### src/rtl/srl_delay_ctrl_if.sv
// Handshake bundle for srl_delay_ctrl: delay configuration, input sample stream
// and delayed output stream. The slave modport is the controller's view.
`timescale 1ns/1ps
interface srl_delay_ctrl_if #(
  parameter int N = 32,
  parameter int W = 8
);
  logic                 cfg_valid;
  logic [$clog2(N)-1:0] cfg_delay;
  logic                 cfg_clear;
  logic                 cfg_ready;
  logic                 s_valid;
  logic [W-1:0]         s_data;
  logic                 s_ready;
  logic                 m_valid;
  logic [W-1:0]         m_data;
  logic                 m_ready;

  modport master (
    output cfg_valid, cfg_delay, cfg_clear, s_valid, s_data, m_ready,
    input  cfg_ready, s_ready, m_valid, m_data
  );

  modport slave (
    input  cfg_valid, cfg_delay, cfg_clear, s_valid, s_data, m_ready,
    output cfg_ready, s_ready, m_valid, m_data
  );
endinterface

### src/rtl/srl_delay_ctrl.sv
// Controller for an external shift-register delay line with a variable tap.
// Scrubs the line after reset or on request, then streams samples with delay D+1.
`timescale 1ns/1ps
module srl_delay_ctrl #(
  parameter int N = 32,
  parameter int W = 8
) (
  input  logic                   clk,
  input  logic                   rst_n,
  srl_delay_ctrl_if.slave        bus,
  output logic                   srl_en,
  output logic [$clog2(N)-1:0]   srl_sel,
  output logic [W-1:0]           srl_din,
  input  logic [W-1:0]           srl_dout,
  output logic [$clog2(N+1)-1:0] fill,
  output logic                   busy
);

  localparam int DW = $clog2(N);
  localparam int FW = $clog2(N+1);
  localparam logic [DW-1:0] CLR_LAST = DW'(N - 1);

  typedef enum logic {CLEAR, RUN} state_e;

  state_e        state_q, state_d;
  logic [DW-1:0] clr_cnt_q, clr_cnt_d;
  logic [DW-1:0] delay_q, delay_d;
  logic [FW-1:0] fill_q, fill_d;

  logic          is_run;
  logic [FW-1:0] depth;
  logic          full;
  logic          cfg_hs;
  logic          s_rdy;
  logic          push;

  // The SRL has no pop: an output leaves only when a new sample shifts in.
  assign is_run = (state_q == RUN);
  assign depth  = FW'(delay_q) + FW'(1);
  assign full   = (fill_q == depth);
  assign cfg_hs = is_run && bus.cfg_valid;
  assign s_rdy  = is_run && !bus.cfg_valid && ((fill_q <= FW'(delay_q)) || bus.m_ready);
  assign push   = bus.s_valid && s_rdy;

  assign bus.cfg_ready = is_run;
  assign bus.s_ready   = s_rdy;
  assign bus.m_valid   = is_run && !bus.cfg_valid && full && bus.s_valid;
  assign bus.m_data    = srl_dout;

  assign srl_en  = !is_run || push;
  assign srl_din = push ? bus.s_data : '0;
  assign srl_sel = delay_q;
  assign fill    = fill_q;
  assign busy    = !is_run;

  always_comb begin
    state_d   = state_q;
    clr_cnt_d = clr_cnt_q;
    delay_d   = delay_q;
    fill_d    = fill_q;
    case (state_q)
      CLEAR: begin
        if (clr_cnt_q == CLR_LAST) begin
          clr_cnt_d = '0;
          state_d   = RUN;
        end else begin
          clr_cnt_d = clr_cnt_q + DW'(1);
        end
      end
      RUN: begin
        // A new configuration discards everything held, scrubbed or not.
        if (cfg_hs) begin
          delay_d = bus.cfg_delay;
          fill_d  = '0;
          if (bus.cfg_clear) state_d = CLEAR;
        end else if (push && !full) begin
          fill_d = fill_q + FW'(1);
        end
      end
      default: state_d = CLEAR;
    endcase
  end

  always_ff @(posedge clk or negedge rst_n) begin
    if (!rst_n) begin
      state_q   <= CLEAR;
      clr_cnt_q <= '0;
      delay_q   <= '0;
      fill_q    <= '0;
    end else begin
      state_q   <= state_d;
      clr_cnt_q <= clr_cnt_d;
      delay_q   <= delay_d;
      fill_q    <= fill_d;
    end
  end

endmodule
### src/flat_wrapper.sv
// flat-port wrapper written by rule: the top's interface ports become plain ports
module srl_delay_ctrl_flat 
#(
  parameter int N = 32,
  parameter int W = 8
)
  (clk, rst_n, srl_en, srl_sel, srl_din, srl_dout, fill, busy, bus_cfg_valid, bus_cfg_delay, bus_cfg_clear, bus_s_valid, bus_s_data, bus_m_ready, bus_cfg_ready, bus_s_ready, bus_m_valid, bus_m_data);
  srl_delay_ctrl_if #(.N(N), .W(W)) bus_i ();
  input  logic clk;
  input  logic rst_n;
  output logic srl_en;
  output logic [$clog2(N)-1:0] srl_sel;
  output logic [W-1:0] srl_din;
  input  logic [W-1:0] srl_dout;
  output logic [$clog2(N+1)-1:0] fill;
  output logic busy;
  input wire logic [$bits(bus_i.cfg_valid)-1:0] bus_cfg_valid;
  input wire logic [$bits(bus_i.cfg_delay)-1:0] bus_cfg_delay;
  input wire logic [$bits(bus_i.cfg_clear)-1:0] bus_cfg_clear;
  input wire logic [$bits(bus_i.s_valid)-1:0] bus_s_valid;
  input wire logic [$bits(bus_i.s_data)-1:0] bus_s_data;
  input wire logic [$bits(bus_i.m_ready)-1:0] bus_m_ready;
  output wire logic [$bits(bus_i.cfg_ready)-1:0] bus_cfg_ready;
  output wire logic [$bits(bus_i.s_ready)-1:0] bus_s_ready;
  output wire logic [$bits(bus_i.m_valid)-1:0] bus_m_valid;
  output wire logic [$bits(bus_i.m_data)-1:0] bus_m_data;
  assign bus_i.cfg_valid = bus_cfg_valid;
  assign bus_i.cfg_delay = bus_cfg_delay;
  assign bus_i.cfg_clear = bus_cfg_clear;
  assign bus_i.s_valid = bus_s_valid;
  assign bus_i.s_data = bus_s_data;
  assign bus_i.m_ready = bus_m_ready;
  assign bus_cfg_ready = bus_i.cfg_ready;
  assign bus_s_ready = bus_i.s_ready;
  assign bus_m_valid = bus_i.m_valid;
  assign bus_m_data = bus_i.m_data;
  srl_delay_ctrl #(.N(N), .W(W)) u_core (.clk(clk), .rst_n(rst_n), .bus(bus_i), .srl_en(srl_en), .srl_sel(srl_sel), .srl_din(srl_din), .srl_dout(srl_dout), .fill(fill), .busy(busy));
endmodule
### config.mk
export PLATFORM = asap7
export DESIGN_NAME = srl_delay_ctrl_flat
export DESIGN_NICKNAME = d
export VERILOG_FILES = /design/src/rtl/srl_delay_ctrl_if.sv /design/src/rtl/srl_delay_ctrl.sv /design/src/flat_wrapper.sv
export SDC_FILE = /design/constraint.sdc
export NUM_CORES = 1
export LEC_CHECK = 0
export ABC_AREA = 1
export BUFFER_PORTS_ARGS = -buffer_cell BUFx2_ASAP7_75t_R
export CORE_AREA = 1.5 1.5 9.3 9.5
export CORNER = TC
export CTS_CLUSTER_DIAMETER = 30
export DETAILED_ROUTE_END_ITERATION = 8
export DIE_AREA = 0 0 10.8 11
export HOLD_SLACK_MARGIN = 2.0
export PLACE_DENSITY = 0.67
export SYNTH_ARGS = -nofsm -noshare
export SYNTH_HDL_FRONTEND = slang
export SYNTH_SLANG_ARGS = --single-unit
### constraint.sdc
# times in ps, capacitances in fF
create_clock -name clk -period 250 [get_ports clk]
set_input_delay 50 -clock clk [delete_from_list [all_inputs] [get_ports clk]]
set_output_delay 50 -clock clk [all_outputs]
set_load 3 [all_outputs]
Word level (Yosys, flattened, before mapping)
Cells that the tools add are included.

operators by class
  add/sub/neg operators = 3
  multiply operators = 0
  divide/modulo/power cells = 0
  $lt $le $gt $ge = 1
  eq/ne operators = 2
  shifts and indexed selects = 0
  multiplexer cells = 8
  bitwise gates (word level) = 1
  reduce and logical (&&, ||, !) cells = 15

operators with widths
  cell                                          count
  2-to-1 mux 6 bit                              2
  2-to-1 mux 8 bit                              1
  logical AND 1 bit                             7
  adder 5 x 1 -> 6 bit (second input constant)  1
  adder 6 x 1 -> 6 bit (second input constant)  1
  equality test 6 bit                           1
  <= comparator 6 x 5 -> 1 bit                  1
  adder 5 x 1 -> 5 bit (second input constant)  1
  equality test 5 bit (second input constant)   1
  2-to-1 mux 5 bit                              1
  AND reduction 2 bit                           2
  logical NOT 1 bit                             3
  2-to-1 mux 1 bit                              3
  logical OR 1 bit                              2
  case mux 1 bit (2 select lines)               1
  nonzero test 2 bit                            1
  inverter 1 bit                                1

word-level totals
  register bits after elaboration = 17
  latch bits = 0
  memory bits (writable) = 0
  ROM bits = 0
  bits of input ports = 27
  output and inout port bits = 32
  word-level logic and storage cells = 34
  memories = 0

Logic depth before layout (Yosys ltp)
Gate-level depths: netlist of run 1.

  depth after elaboration = 7
  mapped depth = 12
  mapped depth without buffers = 11

Worst setup path after synthesis of run 1
Ideal clock, no wire load.

  kind = reg-to-output
  from = register u_core.fill_q[4] (netlist: u_core.fill[4])
  to = output srl_din[0]
  arrival time = 248.8 ps
  data required time = 200.0 ps
  path slack = -48.8 ps
  cell stages (with the launch flop) = 9
  buffers on the path = 0
  cell sequence = DFFASRHQNx1 -> INVx3 -> NOR2x1 -> NOR2x2 -> NAND2x2 -> INVx3 -> AOI21x1 -> AOI21x1 -> AND2x2

between the ends
  longest elaborated chain between the ends = 5

RTL lines
  item                          RTL line              text
  from (decl)                   srl_delay_ctrl.sv:28  logic [FW-1:0] fill_q, fill_d;
  from (signal assigned)        srl_delay_ctrl.sv:94  fill_q <= fill_d;
  <= comparator 6 x 5 -> 1 bit  srl_delay_ctrl.sv:42  assign s_rdy = is_run && !bus.cfg_valid && ((fill_q <= FW'(delay_q)) || bus.m_ready);
  logical OR 1 bit              srl_delay_ctrl.sv:42
  logical AND 1 bit             srl_delay_ctrl.sv:42
  logical AND 1 bit             srl_delay_ctrl.sv:43  assign push = bus.s_valid && s_rdy;
  2-to-1 mux 8 bit              srl_delay_ctrl.sv:51  assign srl_din = push ? bus.s_data : '0;
  to (decl)                     flat_wrapper.sv:13    output logic [W-1:0] srl_din;

No other way between the ends.

Worst setup path after layout of run 1
  from = register u_core.fill_q[2] (netlist: u_core.fill[2])
  to = output srl_din[5]

The elaborated chain is that of the path after synthesis.

==> results_dict.tcl, run 1 <==
set metrics [dict create \
    dp_slack_ps -57.73 \
    clk_pin_slew_ps 31 \
    hold_class "in -> async" \
    failed_checks "setup timing" \
    avgViaCountPerCell 5.244 \
    synthCells 188 \
    final_area_sq_um 35.15 \
    setup_ws_ps -96.68 \
    ios 59 \
    finalHoldViolCount 0 \
    power-per-cell-area_nw_per_um2 28280 \
    antennaDiodeCount 0 \
    synth-seq-cells 17 \
    ant_nets 0 \
    place_area_sq_um 31.29 \
    wirelength_um 514 \
    wl_m2_um 175 \
    syn_avg_cell_area_sq_um 0.1218 \
    ys_seq_area_share_pct 28.13 \
    worst_pin_slew_ps 79.01 \
    arrival_ps 297 \
    grt_pass1_vias 1849 \
    async_flop_share_pct 100.0 \
    synth_cell_type_count 29 \
    power.leakage_nw 35.01 \
    holdBufCountCts 0 \
    grt_usage_pct 5.530 \
    die_w_um 10.80 \
    crit_path_start_kind "register" \
    period_minus_slack_ps 346.7 \
    avgRoutedWirePerCell_um 1.440 \
    fin_crit_sh_pct 138.7 \
    clkLatencyLatePin_ps 45 \
    root_buffer "BUFx2" \
    synthFlopType "DFFASRHQNx1" \
    io_buffers 42 \
    final-max-slew-violation-count 0 \
    cp_max_fo 5 \
    num_rows 29 \
    start_util_pct 37.62 \
    cts_tree "built" \
    nets 327 \
    peakVddDrop_mv 5.613 \
    dpl.hpwl_um 409.4 \
    status "complete, but fails checks" \
    grt_setup_unrepaired "true" \
    relSlewSlack_pct 75.31 \
    synth_top_area_share_pct 28.13 \
    cts.sinks 17 \
    dr_wl_m3_um 250 \
    regArea_sq_um 6.444 \
    wl_m4_um 43 \
    cts_max_path_buffers 2 \
    tns_ps -1439 \
    synth.top_cells.by_area "DFFASRHQNx1 28%, NAND2x1 11%, NOR2x1 11%" \
    die_h_um 11 \
    cap_violations 0 \
    setup_viol 18 \
    fillers 348 \
    core_area_sq_um 60.89 \
    route.detailed.drc 0 \
    synth_warnings 1 \
    cp_data_required_time_ps 200 \
    grt_overflow 0 \
    skew_ps 3.552 \
    fmax_mhz 2885 \
    multi_input_area_sq_um 13.92 \
    mostFrequentLayoutCells "55 x BUFx3, 28 x NOR2x1, 28 x BUFx6f" \
    drt_iter0_markers 19 \
    path_class "reg -> out" \
    drtPass1Iterations 3 \
    htreeDepth 1 \
    cts-buffers-inserted 3 \
    routabilityCongestion 0.4833 \
    grt_max_degree 18 \
    netlist_area_sq_um 22.91 \
    final_common_cell "BUFx3" \
    synthToLayoutAreaGrowth_pct 53.47 \
    synth_top_area_cell "DFFASRHQNx1" \
    grt_pass1_wl_um 841 \
    endpoint_kind "output port" \
    dieArea_sq_um 118.8 \
    place_inst 336 \
    stdcell_count 357 \
    route.vias.total 1872 \
    drive_above_1_share_pct 53.85 \
]
-- path summary, 6_finish.rpt --
check	start	to	slack, ps	cells after the start
max in group asynchronous	rst_n	u_core.clr_cnt_q[4]	218	1
min in group clk	bus_cfg_delay[3]	u_core.srl_sel[3]	20	2
max	u_core.fill[2]	srl_din[5]	-97	8
min	rst_n	u_core.srl_sel[0]	7	1
max reg2reg	u_core.fill[2]	u_core.fill[5]	-71	10
min reg2reg	u_core.clr_cnt_q[4]	u_core.bus.cfg_ready	76	2
-- synth_stat cells (2+ instances only) --
cell type and instances:
NAND2x1 28, NOR2x1 28, DFFASRHQNx1 17, INVx1 16, OAI21x1 12, BUFx2 11, AND2x2 10, AOI21x1 10
XOR2x2 9, INVx2 7, AO21x1 5, AND3x1 4, NOR2x2 4, XNOR2x2 4, BUFx6f 3, OA21x2 3
INVx3 2, NAND3x1 2, OR2x2 2, XOR2x1 2
-- where the power goes --
group	switching (mW)	internal (mW)	leakage, nW	total (mW)
logic	0.377	0.415	32.0	0.792
clock network	0.0255	0.0163	0.273	0.0419
registers	0.0339	0.126	2.78	0.160
-- repair_timing --
item / CTS / global route
cloned: 1 / 0
setup buffers: 15 / 10
endpoints found under the setup margin: 22 / 25
pin swaps: 20 / 6
gates resized for setup: 50 / 18
-- metrics by stage --
stage / total power [mW] / utilization (%) / hold WS (ps)
after global placement: 0.8404 / 51.39 / 63.46
after detailed placement: 0.8428 / 51.39 / 62.94
after CTS: 0.9607 / 56.06 / 6.966
after global routing: 1.036 / 57.73 / 4.843
final: 0.9940 / 57.73 / 6.861
after floorplan: 0.6417 / - / 28.84
-- logic make-up (layout without fill, tap and decap cells) --
family / after synthesis / after routing / share of synthesized area (%)
buf+inv: 42 / 136 / 12.16
compound gates: 33 / 34 / 16.10
other cells: 1 / 17 / 0.1910
xor+xnor: 15 / 15 / 10.63
flops: 17 / 17 / 28.13
simple gates: 80 / 80 / 32.78
-- flip-flops by register name (all words and copies together), names as in the netlist --
register              flops
u_core.fill               6
u_core.srl_sel            5
u_core.bus.cfg_ready      1
u_core.clr_cnt_q          5
-- worst max-delay path, cell delays in order (launching register included) --
cell and delay (ps):
DFFASRHQNx1 81, XOR2x1 39, NOR2x2 17, NAND2x2 19, INVx3 10, AOI21x1 17, AOI21x1 20, AND2x2 28
BUFx6f 18
-- metal layers --
| layer | global-route usage [%] | vias to the layer above | share of wire, % |
|---|---|---|---|
| M7 | 0 | - | 0 |
| M6 | 0 | 0 | 0 |
| M5 | 3.562 | 0 | 8.6 |
| M4 | 1.392 | 46 | 8.4 |
| M3 | 10.74 | 88 | 49 |
| M2 | 11.35 | 971 | 34 |
| M1 | - | 767 | - |
-- cell type report --
class	count	share of cell area, %
Multi-Input combinational cell	129	39.61
Timing Repair Buffer	106	30.07
Sequential cell	17	18.33
Tap cell	58	4.811
Inverter	26	4.231
Tie cell	17	2.115
Clock buffer	4	0.8295
No activity file was read; power rests on OpenSTA's default activity.
==> run 2, diff against run 1 <==
CORE_AREA = 1.5 1.5 8.1 8.3   (was 1.5 1.5 9.3 9.5)
DIE_AREA = 0 0 9.6 9.8   (was 0 0 10.8 11)
PLACE_DENSITY = 0.85   (was 0.67)
clock period = 430 ps   (was 250 ps; I/O delays follow)
==> run 2 against run 1 <==
  * The flow now finishes without violations
  * Global-route usage grew 0.12 points
  * Largest cell class unchanged
  * Non-clock buffer count shrank 55
  * Hold slack gained 34 ps
  * Cell count shrank 18%
  * Cell area shrank 21%
  * First-iteration DRC count shrank 5.3%
  * Combinational power shrank 62%
  * Power shrank 56%
  * Register-to-register slack gained 180 ps
  * Critical path depth grew 1
  * Highest routed layer unchanged
  * Core utilization grew 7.5 points
  * Clock skew grew 0.88 ps
==> results_dict.tcl, run 2 (synthesis gave the netlist of run 1 again) <==
set metrics [dict create \
    dpl.hpwl_um 358.7 \
    crit_path_frequent_cell "AOI21x1" \
    endpoint_kind "output port" \
    crit_chain "INVx4 > NOR2x2 > INVx2 > NAND2x1 > NOR2x1 > AOI21x1 > AOI21x1 > AND2x2 > BUFx2" \
    cts.sinks 17 \
    peakVddDrop_mv 2.743 \
    route.detailed.drc 0 \
    htreeDepth 1 \
    finalHoldViolCount 0 \
    fillers 249 \
    ant_nets 0 \
    num_rows 24 \
    start_util_pct 53.65 \
    setup_viol 0 \
    place_area_sq_um 26.89 \
    timing.rr.start "u_core.fill[4]" \
    die_h_um 9.800 \
    dieArea_sq_um 94.08 \
    worst_pin_slew_ps 96.48 \
    drt_iter0_markers 18 \
    fin_crit_sh_pct 96.33 \
    status "finished, final reports clean" \
    cts_tree "built" \
    antennaDiodeCount 0 \
    avgRoutedWirePerCell_um 1.433 \
    skew_ps 4.428 \
    wirelength_um 417 \
    final_area_sq_um 27.83 \
    grt_pass1_vias 1499 \
    grt_max_degree 18 \
    period_minus_slack_ps 414.2 \
    tns_ps 0 \
    crit_path_start_kind "register" \
    cp_max_fo 10 \
    path_class "reg -> out" \
    routabilityCongestion 0.4855 \
    cts_max_path_buffers 2 \
    grt_pass1_wl_um 682 \
    regArea_sq_um 6.444 \
    mostFrequentLayoutCells "45 x BUFx2, 28 x NAND2x1, 28 x NOR2x1" \
    max_stage_delay_ps 94 \
    ios 59 \
    path_buf_inv 3 \
    synthToLayoutAreaGrowth_pct 21.52 \
    arrival_ps 328 \
    clk_pin_slew_ps 32 \
    grt_usage_pct 5.647 \
    drtPass1Iterations 2 \
    cap_violations 0 \
    nets 271 \
    clkLatencyLatePin_ps 46 \
    path_delay_family "flip-flops" \
    startpoint "u_core.srl_sel[0]" \
    power-per-cell-area_nw_per_um2 15780 \
    cp_data_required_time_ps 344 \
    cts_resized 0 \
    io_buffers 42 \
    relSlewSlack_pct 69.85 \
    core_area_sq_um 42.69 \
    slowest_stage "DFFASRHQNx1" \
    route.vias.total 1621 \
    fmax_mhz 2414 \
    avgViaCountPerCell 5.570 \
    root_buffer "BUFx2" \
    final-max-slew-violation-count 0 \
    drive_above_1_share_pct 40.74 \
    cts-buffers-inserted 3 \
    grt_overflow 0 \
    final_common_cell "BUFx2" \
    power.leakage_nw 21.44 \
    grt_setup_unrepaired "false" \
    largest_register_ffs 6 \
    die_w_um 9.600 \
    multi_input_area_sq_um 13.63 \
    hold_class "in -> async" \
]
run 2: changes by cell type in the layout (fill, tap and decap cells not counted), sizes merged:
cell and delta:
AOI21 -1, BUF -55
run 2: path summary, 6_finish.rpt:
kind                       slack, ps  cells past startpoint                  end
hold reg to reg                   75                      1  u_core.clr_cnt_q[1]
setup reg to reg                 110                     11       u_core.fill[0]
setup / recovery                  16                      9           srl_din[0]
hold / removal                    41                      1  u_core.clr_cnt_q[3]
max in group asynchronous        364                      1    u_core.srl_sel[2]
min in group clk                  57                      2    u_core.srl_sel[1]
run 2: timing repair:
| action | 4_1_cts | 5_1_grt |
|---|---|---|
| setup endpoints to repair | 0 | 8 |
| hold endpoints to repair | 0 | 0 |
| hold buffers | 0 | 0 |
| setup buffers | 0 | 6 |
run 2: power by group:
group / switching, mW / leakage [nW] / internal (mW)
registers: 0.0318 / 2.78 / 0.0732
logic: 0.171 / 18.1 / 0.131
clock network: 0.0152 / 0.512 / 0.0169
run 2: final cells by class:
| class | count | area share [%] |
|---|---|---|
| multi-input combinational | 128 | 48.98 |
| sequential | 17 | 23.15 |
| timing repair buffer | 51 | 13.83 |
| tap | 48 | 5.029 |
| inverter | 26 | 4.819 |
| tie | 17 | 2.672 |
| clock buffer | 4 | 1.519 |
run 2: metal layers:
layer,global-route usage (%),wire [um],vias up
M5,3.388,32,0
M3,10.58,194,96
M4,1.778,41,43
M6,0,0,0
M7,0,0,-
M1,-,-,655
M2,11.95,148,827
run 2: per-stage QoR:
stage / utilization (%) / total power, mW / worst slack, ps / std cells / hold WS [ps]
CTS: 63.97 / 0.4344 / 4.818 / 285 / 41.31
global route: 65.20 / 0.4584 / 1.170 / 291 / 39.65
finish: 65.20 / 0.4392 / 15.78 / 291 / 40.71
detailed placement: 62.98 / 0.4021 / 62.21 / 281 / 77.48
floorplan: - / 0.3731 / 95.16 / 204 / 64.84
global placement: 62.98 / 0.4001 / 69.26 / 281 / 77.21
==> run 3, diff against run 2 <==
CORE_AREA = 1.5 1.5 11.2 11.4   (was 1.5 1.5 8.1 8.3)
DIE_AREA = 0 0 12.7 12.9   (was 0 0 9.6 9.8)
PLACE_DENSITY = 0.47   (was 0.85)
clock period = 390 ps   (was 430 ps; I/O delays follow)
==> run 3 against run 2 <==
  * Sequential share of layout area shrank 2.3 points
  * Die area rose by 74%
  * Clock skew increased by 0.13 ps
  * Clock-buffer cell count did not move
  * Critical endpoint is now srl_din[7]
  * Routed wire length grew 24%
  * Highest routed layer unchanged
  * Cell area rose by 11%
  * Via count up 6.0%
  * Power up 20%
  * Critical path depth fell by 1
==> results_dict.tcl, run 3 (synthesis gave the netlist of run 1 again) <==
set metrics [dict create \
    start_util_pct 24.38 \
    grt_pass1_vias 1687 \
    io_buffers 42 \
    cp_max_fo 5 \
    power-per-cell-area_nw_per_um2 17100 \
    fin_crit_sh_pct 98.91 \
    reg2reg_slack_ps 55 \
    route.detailed.drc 0 \
    ios 59 \
    die_w_um 12.70 \
    avgViaCountPerCell 5.144 \
    final_common_cell "BUFx2" \
    clkLatencyLatePin_ps 46 \
    setup_viol 0 \
    ant_nets 0 \
    power.leakage_nw 26.26 \
    final-max-slew-violation-count 0 \
    drt_iter0_markers 27 \
    cts-buffers-inserted 3 \
    finalHoldViolCount 0 \
    hold_slack_ps 34.10 \
    grt_overflow 0 \
    htreeDepth 1 \
    period_minus_slack_ps 385.7 \
    die_h_um 12.90 \
    cp_data_required_time_ps 312 \
    root_buffer "BUFx2" \
    cts_max_path_buffers 2 \
    fillers 519 \
    path_class "reg -> out" \
    cts_tree "built" \
    grt_usage_pct 3.933 \
    stdcell_count 334 \
    arrival_ps 308 \
    peakVddDrop_mv 2.753 \
    multi_input_area_sq_um 13.81 \
    cap_violations 0 \
    grt_setup_unrepaired "true" \
    regArea_sq_um 6.444 \
    avgRoutedWirePerCell_um 1.554 \
    skew_ps 4.561 \
    worst_pin_slew_ps 80.29 \
    route.vias.total 1718 \
    core_area_sq_um 93.95 \
    r2r_end "u_core.fill[1]" \
    place_area_sq_um 27.94 \
    reg2reg_depth 11 \
    crit_path_start_kind "register" \
    drtPass1Iterations 2 \
    num_rows 36 \
    drive_above_1_share_pct 45.04 \
    grt_pass1_wl_um 831 \
    grt_max_degree 18 \
    relSlewSlack_pct 74.91 \
    fmax_mhz 2592 \
    synthToLayoutAreaGrowth_pct 34.76 \
    final_area_sq_um 30.87 \
    antennaDiodeCount 0 \
    largest_register_ffs 6 \
    timing.rr.start "u_core.fill[2]" \
    mostFrequentLayoutCells "37 x BUFx2, 28 x NAND2x1, 27 x NOR2x1" \
    clk_pin_slew_ps 32 \
    status "finished, final reports clean" \
    place_inst 309 \
    endpoint_kind "output port" \
    wirelength_um 519 \
    dpl.hpwl_um 415.4 \
    cts.sinks 17 \
    hold_class "in -> async" \
    routabilityCongestion 0.5378 \
    dieArea_sq_um 163.8 \
    nets 290 \
    holdBufCountCts 0 \
]
==> run 3: worst max-delay path, stage by stage, from the launching register on <==
cell and delay [ps]:
DFFASRHQNx1 83, XOR2x1 39, NOR2x2 19, NAND2x2 21, INVx3 11, AOI21x1 18
AOI21x1 21, AND2x2 29, BUFx6f 18
==> run 3: how the worst max path moves through the flow <==
stage	startpoint	to	slack [ps]
finish	u_core.fill[2]	srl_din[7]	4
global route	u_core.fill[2]	srl_din[6]	-7
CTS	u_core.fill[2]	srl_din[1]	0.7
detailed placement	u_core.srl_sel[0]	srl_din[1]	30
global placement	u_core.fill[4]	srl_din[4]	33
floorplan	u_core.fill[4]	srl_din[0]	63
==> run 3: area by class of cell <==
type                            count  area share, %
Clock buffer                        4         0.9447
Inverter                           26          4.346
Multi-Input combinational cell    129          44.73
Sequential cell                    17          20.88
Tap cell                           72          6.802
Tie cell                           17          2.409
Timing Repair Buffer               69          19.89
==> run 3: what timing repair did <==
action                                  CTS  global route
pin swaps                                 3            16
setup buffers                            12             8
endpoints found under the setup margin   10             9
gates cloned                              1             0
resized for setup                         1            18
==> run 3: power breakdown <==
| group | internal (mW) | switching (mW) | leakage (nW) |
|---|---|---|---|
| Sequential | 0.0807 | 0.0257 | 2.78 |
| Clock | 0.0105 | 0.0167 | 0.273 |
| Combinational | 0.180 | 0.214 | 23.2 |
==> run 3: per-stage QoR <==
stage               setup WS [ps]  power, mW  util [%]  TNS (ps)
floorplan                   63.16     0.4114         -         0
global placement            32.51     0.4562     29.73         0
detailed placement          30.45     0.4549     29.73         0
CTS                        0.7041     0.5124     31.41         0
global route               -7.470     0.5539     32.85    -45.92
finish                      4.258     0.5277     32.85         0
==> run 3: layer usage <==
layer	part of all wire, %	routed length, um	GRT usage, %	vias up
M3	48	251	7.892	69
M6	0	0	0	0
M2	38	196	8.133	910
M7	0	0	0	-
M4	7.9	41	1.317	45
M5	5.6	29	1.850	0
M1	-	-	-	694
